--- src/rtl/buzz_tone_gen.sv ---
// Buzzer square-wave generator: qualifies the requested tone period, plays it at one
// of four duty levels, applies note changes only at period boundaries, and releases.
module buzz_tone_gen #(
  parameter int unsigned CNT_W           = 32,
  parameter int unsigned MIN_PERIOD      = 64,
  parameter int unsigned RELEASE_PERIODS = 4
) (
  input  logic             clk,
  input  logic             reset,
  input  logic             modechange,
  input  logic [CNT_W-1:0] frequency,
  input  logic [1:0]       volume,
  output logic             pwm,
  output logic             active,
  output logic             period_done
);

  localparam int unsigned      REL_W    = (RELEASE_PERIODS > 0) ? $clog2(RELEASE_PERIODS + 1) : 1;
  localparam logic [CNT_W-1:0] MIN_P    = CNT_W'(MIN_PERIOD);
  localparam logic [REL_W-1:0] REL_INIT = REL_W'(RELEASE_PERIODS);

  typedef enum logic [1:0] {
    IDLE,
    PLAY,
    RELEASE
  } state_t;

  state_t           state_q, state_d;
  logic [CNT_W-1:0] cnt_q, cnt_d;
  logic [CNT_W-1:0] cur_q, cur_d;
  logic [CNT_W-1:0] pend_q, pend_d;
  logic [REL_W-1:0] rel_q, rel_d;
  logic             pwm_q, pwm_d;

  logic [CNT_W-1:0] req;
  logic [CNT_W-1:0] high_cnt;
  logic             boundary;

  always_comb begin
    req      = (frequency >= MIN_P) ? frequency : '0;
    boundary = (state_q != IDLE) && (cnt_q == (cur_q - CNT_W'(1)));

    high_cnt = '0;
    if (state_q == RELEASE) begin
      if (volume != 2'd0) high_cnt = cur_q >> 3;
    end else begin
      case (volume)
        2'd3:    high_cnt = cur_q >> 1;
        2'd2:    high_cnt = cur_q >> 2;
        2'd1:    high_cnt = cur_q >> 3;
        default: high_cnt = '0;
      endcase
    end
  end

  always_comb begin
    state_d = state_q;
    cnt_d   = cnt_q;
    cur_d   = cur_q;
    pend_d  = req;
    rel_d   = rel_q;
    // pwm is derived from the registered counter, so it lags cnt by one cycle
    pwm_d   = (state_q != IDLE) && (cnt_q < high_cnt);

    case (state_q)
      IDLE: begin
        if (req != '0) begin
          cur_d   = req;
          cnt_d   = '0;
          state_d = PLAY;
        end
      end
      PLAY: begin
        if (boundary) begin
          cnt_d = '0;
          if (pend_q != '0) begin
            cur_d = pend_q;
          end else if (RELEASE_PERIODS > 0) begin
            rel_d   = REL_INIT;
            state_d = RELEASE;
          end else begin
            state_d = IDLE;
          end
        end else begin
          cnt_d = cnt_q + CNT_W'(1);
        end
      end
      RELEASE: begin
        if (boundary) begin
          cnt_d = '0;
          rel_d = rel_q - REL_W'(1);
          if (req != '0) begin
            cur_d   = req;
            state_d = PLAY;
          end else if (rel_q <= REL_W'(1)) begin
            state_d = IDLE;
          end
        end else begin
          cnt_d = cnt_q + CNT_W'(1);
        end
      end
      default: state_d = IDLE;
    endcase
  end

  always_ff @(posedge clk) begin
    if (!reset || modechange) begin
      state_q <= IDLE;
      cnt_q   <= '0;
      cur_q   <= '0;
      pend_q  <= '0;
      rel_q   <= '0;
      pwm_q   <= 1'b0;
    end else begin
      state_q <= state_d;
      cnt_q   <= cnt_d;
      cur_q   <= cur_d;
      pend_q  <= pend_d;
      rel_q   <= rel_d;
      pwm_q   <= pwm_d;
    end
  end

  assign pwm         = pwm_q;
  assign active      = (state_q != IDLE);
  assign period_done = boundary;

endmodule

--- config.mk ---
export PLATFORM = asap7
export DESIGN_NAME = buzz_tone_gen
export DESIGN_NICKNAME = d
export VERILOG_FILES = /design/src/rtl/buzz_tone_gen.sv
export SDC_FILE = /design/constraint.sdc
export NUM_CORES = 1
export LEC_CHECK = 0
export BUFFER_PORTS_ARGS = -buffer_cell BUFx2_ASAP7_75t_R
export CAP_MARGIN = 10
export CORE_AREA = 1 1 15.3 15.5
export CORNER = BC
export CTS_BUF_LIST = BUFx2_ASAP7_75t_R
export DETAILED_ROUTE_END_ITERATION = 8
export DIE_AREA = 0 0 16.3 16.5
export MAX_ROUTING_LAYER = M5
export PLACE_DENSITY = 0.79
export RECOVER_POWER = 25
export SLEW_MARGIN = 20
export SYNTH_ARGS = -nofsm -noshare
export SYNTH_HDL_FRONTEND = slang
export SYNTH_SLANG_ARGS = --single-unit
--- constraint.sdc ---
# times in ps, capacitances in fF
create_clock -name clk -period 1030 [get_ports clk]
set_input_delay 257.5 -clock clk [delete_from_list [all_inputs] [get_ports clk]]
set_output_delay 257.5 -clock clk [all_outputs]
set_load 10 [all_outputs]
--- asap7_excerpts/config.mk ---
# Some lines of asap7/config.mk
# The design's config.mk overrides what is set with ?=.
export DONT_USE_CELLS          = *x1p*_ASAP7* *xp*_ASAP7*
export DONT_USE_CELLS          += SDF* ICG*
export MIN_ROUTING_LAYER       ?= M2
export MIN_CLK_ROUTING_LAYER   ?= M4
export MAX_ROUTING_LAYER       ?= M7
--- asap7_excerpts/tech.lef ---
# Some lines of asap7/lef/asap7_tech_1x_201209.lef
LAYER M1
  TYPE ROUTING ;
  DIRECTION VERTICAL ;
  PITCH 0.036 ;
  WIDTH 0.018 ;
END M1
LAYER M2
  TYPE ROUTING ;
  DIRECTION HORIZONTAL ;
  WIDTH 0.018 ;
  PITCH 0.045 0.036 ;
END M2
LAYER M3
  TYPE ROUTING ;
  DIRECTION VERTICAL ;
  PITCH 0.036 ;
  WIDTH 0.018 ;
END M3
LAYER M4
  TYPE ROUTING ;
  DIRECTION HORIZONTAL ;
  PITCH 0.048 ;
  WIDTH 0.024 ;
END M4
LAYER M5
  TYPE ROUTING ;
  DIRECTION VERTICAL ;
  PITCH 0.048 ;
  WIDTH 0.024 ;
END M5
LAYER M6
  TYPE ROUTING ;
  DIRECTION HORIZONTAL ;
  PITCH 0.064 ;
  WIDTH 0.032 ;
END M6
LAYER M7
  TYPE ROUTING ;
  DIRECTION VERTICAL ;
  PITCH 0.064 ;
  WIDTH 0.032 ;
  TYPE ROUTING ;
  DIRECTION VERTICAL ;
END M7
# Some lines of asap7/lef/asap7sc7p5t_28_R_1x_220121a.lef
SITE asap7sc7p5t
  CLASS CORE ;
  SIZE 0.054 BY 0.270 ;
END asap7sc7p5t
--- asap7_excerpts/setRC.tcl ---
# Some lines of asap7/setRC.tcl
# Resistance in kohm and capacitance in fF, per um of wire. Final timing uses extracted values instead.
set_layer_rc -layer M2 -resistance 4.62311E-02 -capacitance 1.84542E-01
set_layer_rc -layer M3 -resistance 3.63251E-02 -capacitance 1.53955E-01
set_layer_rc -layer M4 -resistance 2.03083E-02 -capacitance 1.89434E-01
set_layer_rc -layer M5 -resistance 1.93005E-02 -capacitance 1.71593E-01
set_layer_rc -layer M6 -resistance 1.18619E-02 -capacitance 1.76146E-01
set_layer_rc -layer M7 -resistance 1.25311E-02 -capacitance 1.47030E-01
set_wire_rc -signal -resistance 3.23151E-02 -capacitance 1.73323E-01
set_wire_rc -clock -resistance 5.13971E-02 -capacitance 1.44549E-01
--- asap7_excerpts/cells.lib ---
/* An excerpt, not the whole library; the values are those that the flow read. It holds, for a
   selection of cell families, the type with the most instances after synthesis of run 1. It also
   covers part of the worst setup path after synthesis of run 1. Some of that path's arcs have their
   delay table, with only the index points near the path's slews and loads. Units and nominal
   conditions, the same in each file, are given once. Other cells, attributes and tables are
   omitted. */
/* asap7/lib/NLDM/asap7sc7p5t_AO_RVT_FF_nldm_211120.lib.gz */
library (asap7sc7p5t_AO_RVT_FF_nldm_211120) {
  delay_model : table_lookup;
  capacitive_load_unit (1,ff);
  leakage_power_unit : "1pW";
  time_unit : "1ps";
  voltage_unit : "1V";
  nom_temperature : 0;
  nom_voltage : 0.77;
  operating_conditions (PVT_0P77V_0C) {
    process : 1;
    temperature : 0;
    voltage : 0.77;
  }
  cell (AO21x1_ASAP7_75t_R) {
    area : 0.08748;
    leakage_power () {
      value : 82.0151;
    }
    pin (Y) {
      direction : output;
      function : "(A1 * A2) + (B)";
    }
    pin (A1) {
      direction : input;
      capacitance : 0.620008;
    }
    pin (A2) {
      direction : input;
      capacitance : 0.634173;
    }
    pin (B) {
      direction : input;
      capacitance : 0.634463;
    }
  }
}
/* asap7/lib/NLDM/asap7sc7p5t_INVBUF_RVT_FF_nldm_220122.lib.gz */
library (asap7sc7p5t_INVBUF_RVT_FF_nldm_211120) {
  lu_table_template (delay_template_7x7_x1) {
    variable_1 : input_net_transition;
    variable_2 : total_output_net_capacitance;
  }
  cell (INVx1_ASAP7_75t_R) {
    area : 0.04374;
    leakage_power () {
      value : 32.6162;
    }
    pin (Y) {
      direction : output;
      function : "!A";
      timing () {
        related_pin : "A";
        timing_sense : negative_unate;
        timing_type : combinational;
        cell_rise (delay_template_7x7_x1) {
          index_1 ("10, 20");
          index_2 ("2.88, 5.76, 11.52");
          values ( \
            "12.5882, 20.1878, 35.2695", \
            "16.0743, 23.6779, 38.7117" \
          );
        }
      }
    }
    pin (A) {
      direction : input;
      capacitance : 0.683716;
    }
  }
}
/* asap7/lib/NLDM/asap7sc7p5t_SIMPLE_RVT_FF_nldm_211120.lib.gz */
library (asap7sc7p5t_SIMPLE_RVT_FF_nldm_250407) {
  lu_table_template (delay_template_7x7) {
    variable_1 : input_net_transition;
    variable_2 : total_output_net_capacitance;
  }
  cell (AND3x1_ASAP7_75t_R) {
    area : 0.08748;
    pin (Y) {
      direction : output;
      function : "(A * B * C)";
      timing () {
        related_pin : "C";
        timing_sense : positive_unate;
        timing_type : combinational;
        cell_rise (delay_template_7x7) {
          index_1 ("20, 40");
          index_2 ("1.44, 2.88");
          values ( \
            "21.6116, 26.0782", \
            "23.4116, 27.9541" \
          );
        }
      }
    }
    pin (A) {
      direction : input;
      capacitance : 0.653322;
    }
    pin (B) {
      direction : input;
      capacitance : 0.612447;
    }
    pin (C) {
      direction : input;
      capacitance : 0.645417;
    }
  }
  cell (AND5x2_ASAP7_75t_R) {
    area : 0.2916;
    pin (Y) {
      direction : output;
      function : "(A * B * C * D * E)";
      timing () {
        related_pin : "D";
        timing_sense : positive_unate;
        timing_type : combinational;
        cell_rise (delay_template_7x7) {
          index_1 ("20, 40");
          index_2 ("5.76, 11.52");
          values ( \
            "38.3119, 47.3859", \
            "40.7251, 49.857" \
          );
        }
      }
      timing () {
        related_pin : "E";
        timing_sense : positive_unate;
        timing_type : combinational;
        cell_rise (delay_template_7x7) {
          index_1 ("5, 10, 20, 40, 80");
          index_2 ("5.76, 11.52");
          values ( \
            "35.9003, 44.987", \
            "36.7176, 45.8078", \
            "37.9501, 47.04", \
            "39.7124, 48.8193", \
            "41.7991, 51.0256" \
          );
        }
      }
    }
    pin (A) {
      direction : input;
      capacitance : 1.08663;
    }
    pin (B) {
      direction : input;
      capacitance : 1.0386;
    }
    pin (C) {
      direction : input;
      capacitance : 1.07039;
    }
    pin (D) {
      direction : input;
      capacitance : 1.03709;
    }
    pin (E) {
      direction : input;
      capacitance : 1.02537;
    }
  }
  cell (NAND2x1_ASAP7_75t_R) {
    area : 0.08748;
    pin (Y) {
      direction : output;
      function : "(!A) + (!B)";
      timing () {
        related_pin : "A";
        timing_sense : negative_unate;
        timing_type : combinational;
        cell_fall (delay_template_7x7) {
          index_1 ("10, 20");
          index_2 ("2.88, 5.76");
          values ( \
            "11.166, 17.006", \
            "12.9468, 19.0134" \
          );
        }
      }
    }
    pin (A) {
      direction : input;
      capacitance : 1.07898;
    }
    pin (B) {
      direction : input;
      capacitance : 1.08055;
    }
  }
  cell (XNOR2x2_ASAP7_75t_R) {
    area : 0.16038;
    pin (Y) {
      direction : output;
      function : "(A * B) + (!A * !B)";
      timing () {
        related_pin : "B";
        timing_sense : non_unate;
        timing_type : combinational;
        cell_rise (delay_template_7x7) {
          index_1 ("10, 20");
          index_2 ("1.44, 2.88");
          values ( \
            "21.748, 24.0141", \
            "24.3823, 26.647" \
          );
        }
      }
    }
    pin (A) {
      direction : input;
      capacitance : 1.08224;
    }
    pin (B) {
      direction : input;
      capacitance : 1.01434;
    }
  }
}
/* asap7/lib/NLDM/asap7sc7p5t_SEQ_RVT_FF_nldm_220123.lib */
library (asap7sc7p5t_SEQ_RVT_FF_nldm_220123) {
  lu_table_template (delay_template_7x7) {
    variable_1 : input_net_transition;
    variable_2 : total_output_net_capacitance;
  }
  cell (DFFHQNx1_ASAP7_75t_R) {
    area : 0.2916;
    leakage_power () {
      value : 150.698;
    }
    pin (QN) {
      direction : output;
      function : "IQN";
      timing () {
        related_pin : "CLK";
        timing_sense : non_unate;
        timing_type : rising_edge;
        cell_rise (delay_template_7x7) {
          index_1 ("5, 10");
          index_2 ("2.88, 5.76");
          values ( \
            "42.5329, 51.6495", \
            "44.0722, 53.2093" \
          );
        }
      }
    }
    pin (CLK) {
      direction : input;
      capacitance : 0.52201;
    }
    pin (D) {
      direction : input;
      capacitance : 0.62135;
    }
    ff (IQN,IQNN) {
      clocked_on : "CLK";
      next_state : "!D";
    }
  }
}
# ---- After elaboration in Yosys (flattened, before gate mapping)
# Index checks and enable logic that the tools add are counted.
# W data, S select, Z words.
dict set report classes {
  mux 23
  reduce_logical 17
  n_lt_le_gt_ge 3
  eq_ne 12
  addsub 3
}
# operator n
set op_table {}
lappend op_table {{$mux W32} 8}
lappend op_table {{$pmux W32 S3} 1}
lappend op_table {{$pmux W31 S3} 1}
lappend op_table {{$pmux W32 S2} 1}
lappend op_table {{$reduce_bool A32 Y1} 2}
lappend op_table {{$add A32 B1 Y32 const B} 1}
lappend op_table {{$eq A32 B32 Y1} 1}
lappend op_table {{$ge A32 B7 Y1 const B} 1}
lappend op_table {{$lt A32 B32 Y1} 1}
lappend op_table {{$sub A32 B1 Y32 const B} 1}
lappend op_table {{$mux W29} 1}
lappend op_table {{$mux W2} 6}
lappend op_table {{$ne A2 B2 Y1 const B} 5}
lappend op_table {{$mux W3} 3}
lappend op_table {{$reduce_and A4 Y1} 2}
lappend op_table {{$reduce_bool A2 Y1} 4}
lappend op_table {{$eq A2 B2 Y1 const B} 3}
lappend op_table {{$pmux W2 S3} 1}
lappend op_table {{$pmux W3 S2} 1}
lappend op_table {{$reduce_and A5 Y1} 1}
lappend op_table {{$eq A2 B1 Y1 const B} 2}
lappend op_table {{$le A3 B1 Y1 const B} 1}
lappend op_table {{$ne A3 B1 Y1 const B} 1}
lappend op_table {{$reduce_bool A3 Y1} 1}
lappend op_table {{other kinds (7)} 8}
dict set report totals {
  regBits 102
  elab_cells 64
}

# ---- Longest topological paths before layout
# Gate-level depths: netlist of run 1.
dict set report depth {
  depth_word 6
  depth_mapped 12
  ltp_nobuf 9
}

# ---- Least setup slack after synthesis of run 1
# No wires, ideal clock.
dict set report synth_timing {
  path_type {flip-flop to output port}
  from {register cur_q[9]}
  to {output port period_done}
  path_buffers 0
  stages_incl_launch_ff 9
  path_slack_ps 487.9
  arrival_time_ps 284.6
  cell_sequence {DFFHQNx1 > AND5x2 > AND5x2 > AND3x1 > XNOR2x2 > AND5x1 > AND5x2 > NAND2x1 > INVx1}
}
dict set report synth_between {
  elab_chain_len 3
}
# item line
set synth_rtl {}
lappend synth_rtl {{from (decl)} 30} ;# logic [CNT_W-1:0] cur_q, cur_d;
lappend synth_rtl {{from (signal assigned)} 117} ;# cur_q <= cur_d;
lappend synth_rtl {{$sub A32 B1 Y32} 41} ;# boundary = (state_q != IDLE) && (cnt_q == (cur_q - CNT_W'(1)));
lappend synth_rtl {{$eq A32 B32 Y1} 41}
lappend synth_rtl {{$logic_and A1 B1 Y1} 41}
lappend synth_rtl {{to (decl)} 15} ;# output logic period_done
# Every way passes these cells.

# ---- Final worst setup path of run 1
dict set report layout_timing {
  from {register cur_q[2]}
  to {output port period_done}
}
# The elaborated chain is that of the path after synthesis.

# ---- Cells and area after synthesis of run 1, for the excerpt's cell types
# cell n total_area_um2
set synth_cells_by_type {}
lappend synth_cells_by_type {AO21x1 114 9.973}
lappend synth_cells_by_type {DFFHQNx1 102 29.743}
lappend synth_cells_by_type {INVx1 80 3.499}
lappend synth_cells_by_type {AND3x1 77 6.736}
lappend synth_cells_by_type {NAND2x1 57 4.986}
lappend synth_cells_by_type {XNOR2x2 37 5.934}
lappend synth_cells_by_type {AND5x2 5 1.458}
lappend synth_cells_by_type {{types not in the excerpt (36)} 547 58.539}
lappend synth_cells_by_type {total 1019 120.868}

# ---- Slew, load and delay along the worst setup path after synthesis of run 1
# No wires, ideal clock.
dict set report synth_launch {
  path_type {flip-flop to output port}
  launch_clk_at_ps 0.0
}
# cell arc edges input_transition_ps fanout output_load_fF cell_delay_ps out_arrival_ps
set synth_path_arcs {}
lappend synth_path_arcs {DFFHQNx1 {CLK to QN} {rise to rise} 0.0 6 5.11 48.0 48.0}
lappend synth_path_arcs {AND5x2 {D to Y} {rise to rise} 38.3 10 6.52 41.7 89.8}
lappend synth_path_arcs {AND5x2 {E to Y} {rise to rise} 27.2 7 5.29 37.8 127.6}
lappend synth_path_arcs {AND3x1 {C to Y} {rise to rise} 23.5 2 2.10 24.0 151.6}
lappend synth_path_arcs {XNOR2x2 {B to Y} {rise to rise} 17.2 1 0.56 22.3 173.8}
lappend synth_path_arcs {AND5x1 {E to Y} {rise to rise} 6.5 1 1.03 30.4 204.2}
lappend synth_path_arcs {AND5x2 {E to Y} {rise to rise} 14.1 4 3.45 33.6 237.8}
lappend synth_path_arcs {NAND2x1 {A to Y} {rise to fall} 18.0 4 3.04 12.9 250.7}
lappend synth_path_arcs {INVx1 {A to Y} {fall to rise} 17.7 1 10.00 33.9 284.6}
dict set report synth_capture {
  arrival_time_ps 284.6
  required_ps 772.5
  path_slack_ps 487.9
}

==> results of run 1 <==
[flip-flops by register name, indices dropped and copies added, names as in the netlist]
register / flops
cnt_q: 32
state_q: 2
rel_q: 3
pwm: 1
cur_q: 32
pend_q: 32
[metal layers]
layer,part of all wire,wire length [µm],vias to the layer above
M5,0.019,50,0
M7,0,0,-
M6,0,0,0
M3,0.50,1330,596
M4,0.099,265,63
M1,-,-,3604
M2,0.39,1030,5063
[stage by stage]
stage / setup slack (ps) / util / cells
6_report: 375 / 0.597 / 1096
5_1_grt: 362 / 0.597 / 1096
4_1_cts: 376 / 0.597 / 1096
3_5_place_dp: 408 / 0.589 / 1080
3_3_place_gp: 411 / 0.589 / 1080
2_1_floorplan: 488 / - / 1019
[logic make-up after synthesis]
kind of cell | synth area share
buffers and inverters | 0.0836
AO/OA/AOI/OAI | 0.275
flip-flops | 0.246
adder cells (fa/ha/maj) | 0.00977
XOR/XNOR | 0.0796
AND/OR/NAND/NOR | 0.306
[critical path: stages (launching register included)]
cell	delay (ps)
DFFHQNx1	66
AND5x2	54
AND3x1	45
AND4x1	33
XNOR2x2	23
AND5x1	28
AND5x2	33
NAND2x1	16
INVx1	9
BUFx2	26
[worst paths after layout]
path         cells after the start  slack (ps)     endpoint
max                              9         375  period_done
min                              2          49     rel_q[2]
max reg2reg                      9         588     cur_q[1]
min reg2reg                      2          49     rel_q[2]
[Yosys cell counts (all sizes together) (5+ instances only)]
master	n	area [µm²]
AND2	32	2.86
AND3	77	6.74
AND4	34	3.47
AND5	20	3.21
AO21	114	9.97
AO221	8	1.17
AO32	8	0.948
AOI21	16	1.87
AOI211	8	1.40
BUF	84	6.60
DFFHQN	102	29.7
INV	80	3.50
MAJ	9	1.18
NAND2	59	5.28
NAND3	5	0.802
NOR2	59	5.16
NOR3	11	1.76
OA21	58	5.92
OA211	65	7.58
OAI21	11	1.28
OR2	22	1.92
OR3	29	2.54
OR4	12	1.24
OR5	17	1.98
XNOR2	37	5.93
XOR2	23	3.69
[cell type report]
class	instances	area share
Sequential cell	102	0.244
Clock buffer	10	0.00598
Inverter	80	0.0287
Clock inverter	6	0.00706
Multi-Input combinational cell	753	0.665
Timing Repair Buffer	39	0.0233
Tap cell	106	0.0254
[power groups by stage]
stage	sequential [µW]	clock, µW	combinational (µW)
6_report	170	77.6	175
5_1_grt	171	83.3	180
4_1_cts	170	78.5	173
3_5_place_dp	175	0	173
3_3_place_gp	175	0	172
2_1_floorplan	169	0	165
==> qor.yml, run 1 <==
use_m4: 0.0229
avgSynthCellArea_um2: 0.119
finalHoldViolations: 0
cap_violations: 0
p_per_area_nw_per_um2: 3470
slew_viol_final: 0
port_buffers: 39
synth_cell_types: 43
status: "complete, no violations"
design_area_um2: 122
hp-start: "rel_q[2]"
clock_sinks: 102
hold_path.class: "register to register"
end_kind: "output port"
crit_type: "register to output port"
cts_buffers: 9
cts_tree: "built"
fin_nets: 1022
drtIter0Drc: 331
grt_overflow_total: 0
drt-total-wl_mm: 2.67
hpwl_mm: 2.06
rr_startpoint: "cur_q[2]"
row_count: 53
drive_gt1_frac: 0.324
postPlaceCellArea_um2: 120
synth_nets: 1056
critPathMaxFanout: 17
diodes: 0
multi_input_area_um2: 81.1
layout_commonest_cell: "AO21x1"
grtUsageTotal: 0.158
n_fill_cell: 1107
crit_required_ps: 773
wl_per_cell_um: 2.44
fin_setup_tns_ps: 0
startpoint_type: "register"
power.static_leakage_uw: 0.0806
htree_num_levels: 3
use_m3: 0.251
switching_share: 0.376
cts.reportedPaths.clkPinSlew_ps: 40
postCtsHoldBufs: 0
clockBufferDepth: 2
setup_viol: 0
syn_to_final_growth_pct: 0.808
initial_utilization: 0.592
period_share: 0.635
grt-busiest-layer: "M2"
max_freq_mhz: 1530
cts_setup_buffers: 0
synthesis.instances: 1019
vdd_ir_drop_max_mv: 0.999
tightest_slew_ps: 209
p_int_uw: 264
avgViaCountPerCell: 8.51
num_io_pins: 40
globalRoutem2Util: 0.290
regArea_um2: 29.7
clock_latency_ps: 57
cp_data_arrival_time_ps: 397
switchingPower_uw: 159
synth-seq-area-share: 0.246
core-area_um2: 204
synth_area_um2: 121
die_w_um: 16.3
cts_resized: 0
ys_warn_count: 1
drc: 0
grt_pass1_vias: 8192
layout_common_cells: "114 x AO21x1, 102 x DFFHQNx1, 80 x INVx1"
gp_congestion: 0.675
p_seq_frac: 0.403
finalPower_uw: 423
maxSlewHeadroom: 0.346
clock_skew_ps: 7.30
synth-main-ff-cell: "DFFHQNx1"
grt_max_degree: 67
cts_root_buf: "BUFx2"
antenna_left: 0
dieHeight_um: 16.5
ys_ff_latch: 102
min_period_ps: 655
grt_first_pass_wirelength_mm: 4.14
startpoint: "cur_q[2]"
pwr-share-clk: 0.184
async_reset_ff_frac: 0
power_frac_comb: 0.414
num_vias: 9326
drt_pass1_iterations: 4
rsz0062_at_grt: "false"
dieArea_um2: 269
fin_hold_ws_ps: 48.7
(Power assumes the default switching activity.)
==> run 2, diff against run 1 <==
==> constraint.sdc (replaced) <==
# times in ps, capacitances in fF
create_clock -name clk -period 630 [get_ports clk]
set_input_delay 157.5 -clock clk [delete_from_list [all_inputs] [get_ports clk]]
set_output_delay 157.5 -clock clk [all_outputs]
set_load 10 [all_outputs]
==> run 2 against run 1 <==
Against the previous run:
- clock power grew 71%
- clock skew grew 0.74 ps
- count of clock-buffer cells in the layout shrank 1
==> qor.yml, run 2 (synthesized netlist as in run 1, its figures left out) <==
die_w_um: 16.3
syn_to_final_growth_pct: 1.34
layout_commonest_cell: "AO21x1"
regArea_um2: 29.7
grt_pass1_vias: 8018
p_per_area_nw_per_um2: 5700
worstRegToRegCells: 9
top_regs: "cnt_q (32), cur_q (32), pend_q (32)"
placedCellCount: 1084
fin_setup_tns_ps: 0
wl_per_cell_um: 2.42
wl_m2_um: 994
cp_data_arrival_time_ps: 391
gp_congestion: 0.692
grt_max_degree: 61
antenna_left: 0
drc: 0
wl_m3_mm: 1.36
startpoint_type: "register"
vdd_ir_drop_max_mv: 1.80
drt-total-wl_mm: 2.67
drt_pass1_iterations: 4
wl_m4_um: 258
layout_common_cells: "114 x AO21x1, 102 x DFFHQNx1, 80 x INVx1"
tightest_slew_ps: 162
cts.reportedPaths.clkPinSlew_ps: 43
drtIter0Drc: 267
num_io_pins: 40
htree_num_levels: 3
diodes: 0
drive_gt1_frac: 0.327
maxSlewHeadroom: 0.492
clock_skew_ps: 8.05
cts_buffers: 9
grt_overflow_total: 0
end_kind: "output port"
status: "complete, no violations"
fin_util: 0.600
min_period_ps: 548
hpwl_mm: 2.06
setup_viol: 0
row_count: 53
core-area_um2: 204
dieArea_um2: 269
cts_tree: "built"
crit_required_ps: 473
fin_nets: 1026
num_vias: 9180
whs_path_depth: 2
setup_ws_ps: 81.7
hold_path.class: "register to register"
multi_input_area_um2: 81.1
slew_viol_final: 0
dieHeight_um: 16.5
cp_slowest_cell: "DFFHQNx1"
clockBufferDepth: 2
dp_slack_ps: 129
power.static_leakage_uw: 0.0811
finalHoldViolations: 0
grtUsageTotal: 0.155
clock_latency_ps: 57
cp_common_cell: "AND5x2"
crit_type: "register to output port"
critPathMaxFanout: 17
cap_violations: 0
grt_first_pass_wirelength_mm: 4.08
port_buffers: 39
cts_root_buf: "BUFx2"
avgViaCountPerCell: 8.35
cts_resized: 0
clock_sinks: 102
postCtsHoldBufs: 0
period_share: 0.870
max_freq_mhz: 1820
cts_setup_buffers: 0
cpPeakStageDelay_ps: 65
finalNonFillerCells: 1100
initial_utilization: 0.592
rsz0062_at_grt: "false"
n_fill_cell: 1108
path_cells: "AND5x2 -> AND3x1 -> AND4x1 -> XNOR2x2 -> AND5x1 -> AND5x2 -> NAND2x1 -> INVx1 -> BUFx2"
## run 2: where the power goes
part	leakage (µW)	switching, µW	internal, µW
combinational	0.0633	144	142
sequential	0.0167	20.6	258
clock	0.00105	101	32.6
total	0.0811	266	432
## run 2: worst paths after layout
| path | from | end | slack, ps |
|---|---|---|---|
| worst min register to register | rel_q[2] | rel_q[2] | 49 |
| worst max-delay path | cur_q[2] | period_done | 82 |
| worst max register to register | cur_q[2] | cur_q[25] | 190 |
| worst min-delay path | rel_q[2] | rel_q[2] | 49 |
## run 2: stage by stage
stage / cell area (µm²) / total power [µW] / hold WS [ps]
6_report: 122 / 698 / 48.5
5_1_grt: 122 / 713 / 50.0
4_1_cts: 122 / 693 / 48.4
3_5_place_dp: 121 / 569 / 46.6
3_3_place_gp: 121 / 567 / 46.4
2_1_floorplan: 121 / 546 / 44.8
## run 2: critical path, delay by kind of cell, from the launching register on
kind	cells	cell delay (ps)
and+or+nand+nor	6	205
DFF	1	65
xor gates and xnor gates	1	23
buffers and inverters	2	35
## run 2: metal layers
metal,vias to the layer above,track usage,share of wire
M2,4971,0.280,0.37
M3,536,0.254,0.51
M5,0,0.0238,0.021
M6,0,-,0
M1,3612,-,-
M4,61,0.0174,0.097
M7,-,-,0
## run 2: area by class of cell
| type | instances | share of cell area |
|---|---|---|
| Multi-Input combinational cell | 753 | 0.662 |
| Sequential cell | 102 | 0.243 |
| Inverter | 80 | 0.0286 |
| Timing Repair Buffer | 43 | 0.0261 |
| Tap cell | 106 | 0.0252 |
| Clock inverter | 7 | 0.0100 |
| Clock buffer | 9 | 0.00536 |
==> run 3, diff against run 2 <==
--- a/config.mk
+++ b/config.mk
@@ -12,6 +12,7 @@
 export CTS_BUF_LIST = BUFx2_ASAP7_75t_R
 export DETAILED_ROUTE_END_ITERATION = 8
 export DIE_AREA = 0 0 16.3 16.5
+export GPL_TIMING_DRIVEN = 0
 export MAX_ROUTING_LAYER = M5
 export PLACE_DENSITY = 0.79
 export RECOVER_POWER = 25
==> run 3 against run 2 <==
Against the previous run:
- hold slack improved by 1.1 ps
- via count increased by 7.1%
- non-clock buffer count increased by 79
- utilization increased by 3.0 points
- largest cell class unchanged
- critical path type unchanged
- highest routed layer unchanged
==> qor.yml, run 3 (synthesized netlist as in run 1, its figures left out) <==
status: "complete, no violations"
multi_input_area_um2: 81.0
rr_startpoint: "cur_q[3]"
clockBufferDepth: 2
grt_overflow_total: 0
clock_sinks: 102
cts_buffers: 9
vdd_ir_drop_max_mv: 1.59
worstRegToRegCells: 11
n_fill_cell: 1164
clock_latency_ps: 56
period_share: 0.855
tightest_slew_ps: 65.7
grt-busiest-layer: "M2"
gp_congestion: 0.788
postCtsHoldBufs: 0
maxSlewHeadroom: 0.795
r2r_end: "cur_q[28]"
path_cells: "AND5x2 -> AND3x1 -> BUFx3 -> AND4x1 -> XNOR2x2 -> AND5x1 -> AND5x2 -> NAND2x1 -> INVx1 -> BUFx2"
cts_setup_buffers: 0
worst-path-stages: 10
top_regs: "cnt_q (32), cur_q (32), pend_q (32)"
setup_viol: 0
cts_tree: "built"
cpPeakStageDelay_ps: 63
crit_type: "register to output port"
power.static_leakage_uw: 0.0875
die_w_um: 16.3
dieHeight_um: 16.5
diodes: 0
crit_required_ps: 473
regArea_um2: 29.7
critPathMaxFanout: 8
drt_pass1_iterations: 4
cap_violations: 0
max_freq_mhz: 1860
critical_path_buf_inv_count: 3
grt_first_pass_wirelength_mm: 4.54
drt-total-wl_mm: 3.00
num_vias: 9828
end_kind: "output port"
use_m4: 0.0254
dieArea_um2: 269
drive_gt1_frac: 0.376
num_io_pins: 40
regToRegSetupSlack_ps: 250
grt_max_degree: 19
antenna_left: 0
cts.reportedPaths.clkPinSlew_ps: 43
use_m3: 0.286
avgViaCountPerCell: 8.34
cp_common_cell: "AND5x2"
initial_utilization: 0.592
rsz0062_at_grt: "false"
fin_hold_ws_ps: 49.6
critPathTopFamily: "simple AND/OR/NAND/NOR gates"
slew_viol_final: 0
syn_to_final_growth_pct: 6.47
finalHoldViolations: 0
hold_path.class: "register to register"
grtUsageTotal: 0.176
p_per_area_nw_per_um2: 5500
min_period_ps: 539
startpoint: "cur_q[3]"
cts_root_buf: "BUFx2"
layout_common_cells: "114 x BUFx2, 114 x AO21x1, 102 x DFFHQNx1"
fin_setup_tns_ps: 0
htree_num_levels: 3
startpoint_type: "register"
row_count: 53
cts_resized: 0
fin_nets: 1105
cp_slowest_cell: "DFFHQNx1"
drtIter0Drc: 283
setup.worst_path.end: "period_done"
grt_pass1_vias: 8530
port_buffers: 38
drc: 0
hpwl_mm: 2.43
cp_data_arrival_time_ps: 381
globalRoutem2Util: 0.314
clock_skew_ps: 7.68
core-area_um2: 204
wl_per_cell_um: 2.55
run 3: layer usage:
layer,wire length (µm),vias to the layer above
M3,1490,724
M6,0,0
M7,0,-
M4,307,66
M1,-,3770
M2,1120,5268
M5,86,0
run 3: worst min-delay path by stage:
| stage | depth (start not counted) | end | start | slack (ps) |
|---|---|---|---|---|
| detailed placement | 2 | rel_q[2] | rel_q[2] | 48 |
| CTS | 2 | rel_q[2] | rel_q[2] | 50 |
| floorplan | 2 | rel_q[2] | rel_q[2] | 45 |
| global placement | 2 | rel_q[2] | rel_q[2] | 46 |
| global route | 2 | rel_q[2] | rel_q[2] | 51 |
| finish | 2 | rel_q[2] | rel_q[2] | 50 |
run 3: final cells by class:
cell class                 instances  share of cell area
sequential                       102               0.231
tap                              106              0.0240
buffer                            84              0.0513
multi-input combinational        753               0.630
inverter                          80              0.0272
clock buffer                       9             0.00510
timing repair buffer              38              0.0215
clock inverter                     7              0.0101
run 3: per-stage QoR:
stage	setup WS [ps]	util	total power [µW]	area, µm²	instances
detailed placement	162	0.621	587	127	1163
finish	91.5	0.631	708	129	1179
global route	84.9	0.631	724	129	1179
CTS	97.3	0.631	704	129	1179
global placement	163	0.621	586	127	1163
floorplan	188	-	546	121	1019
run 3: tightest hold or removal path, stage by stage, from the launching register on:
cell,delay [ps]
DFFHQNx1,46
OAI21x1,7
AND3x1,12
run 3: power breakdown:
part	internal (µW)	leakage [µW]	switching [µW]	total [µW]
sequential	257	0.0167	11.9	269
clock	29.7	0.000918	94.7	124
combinational	154	0.0699	161	314
total	441	0.0875	267	708
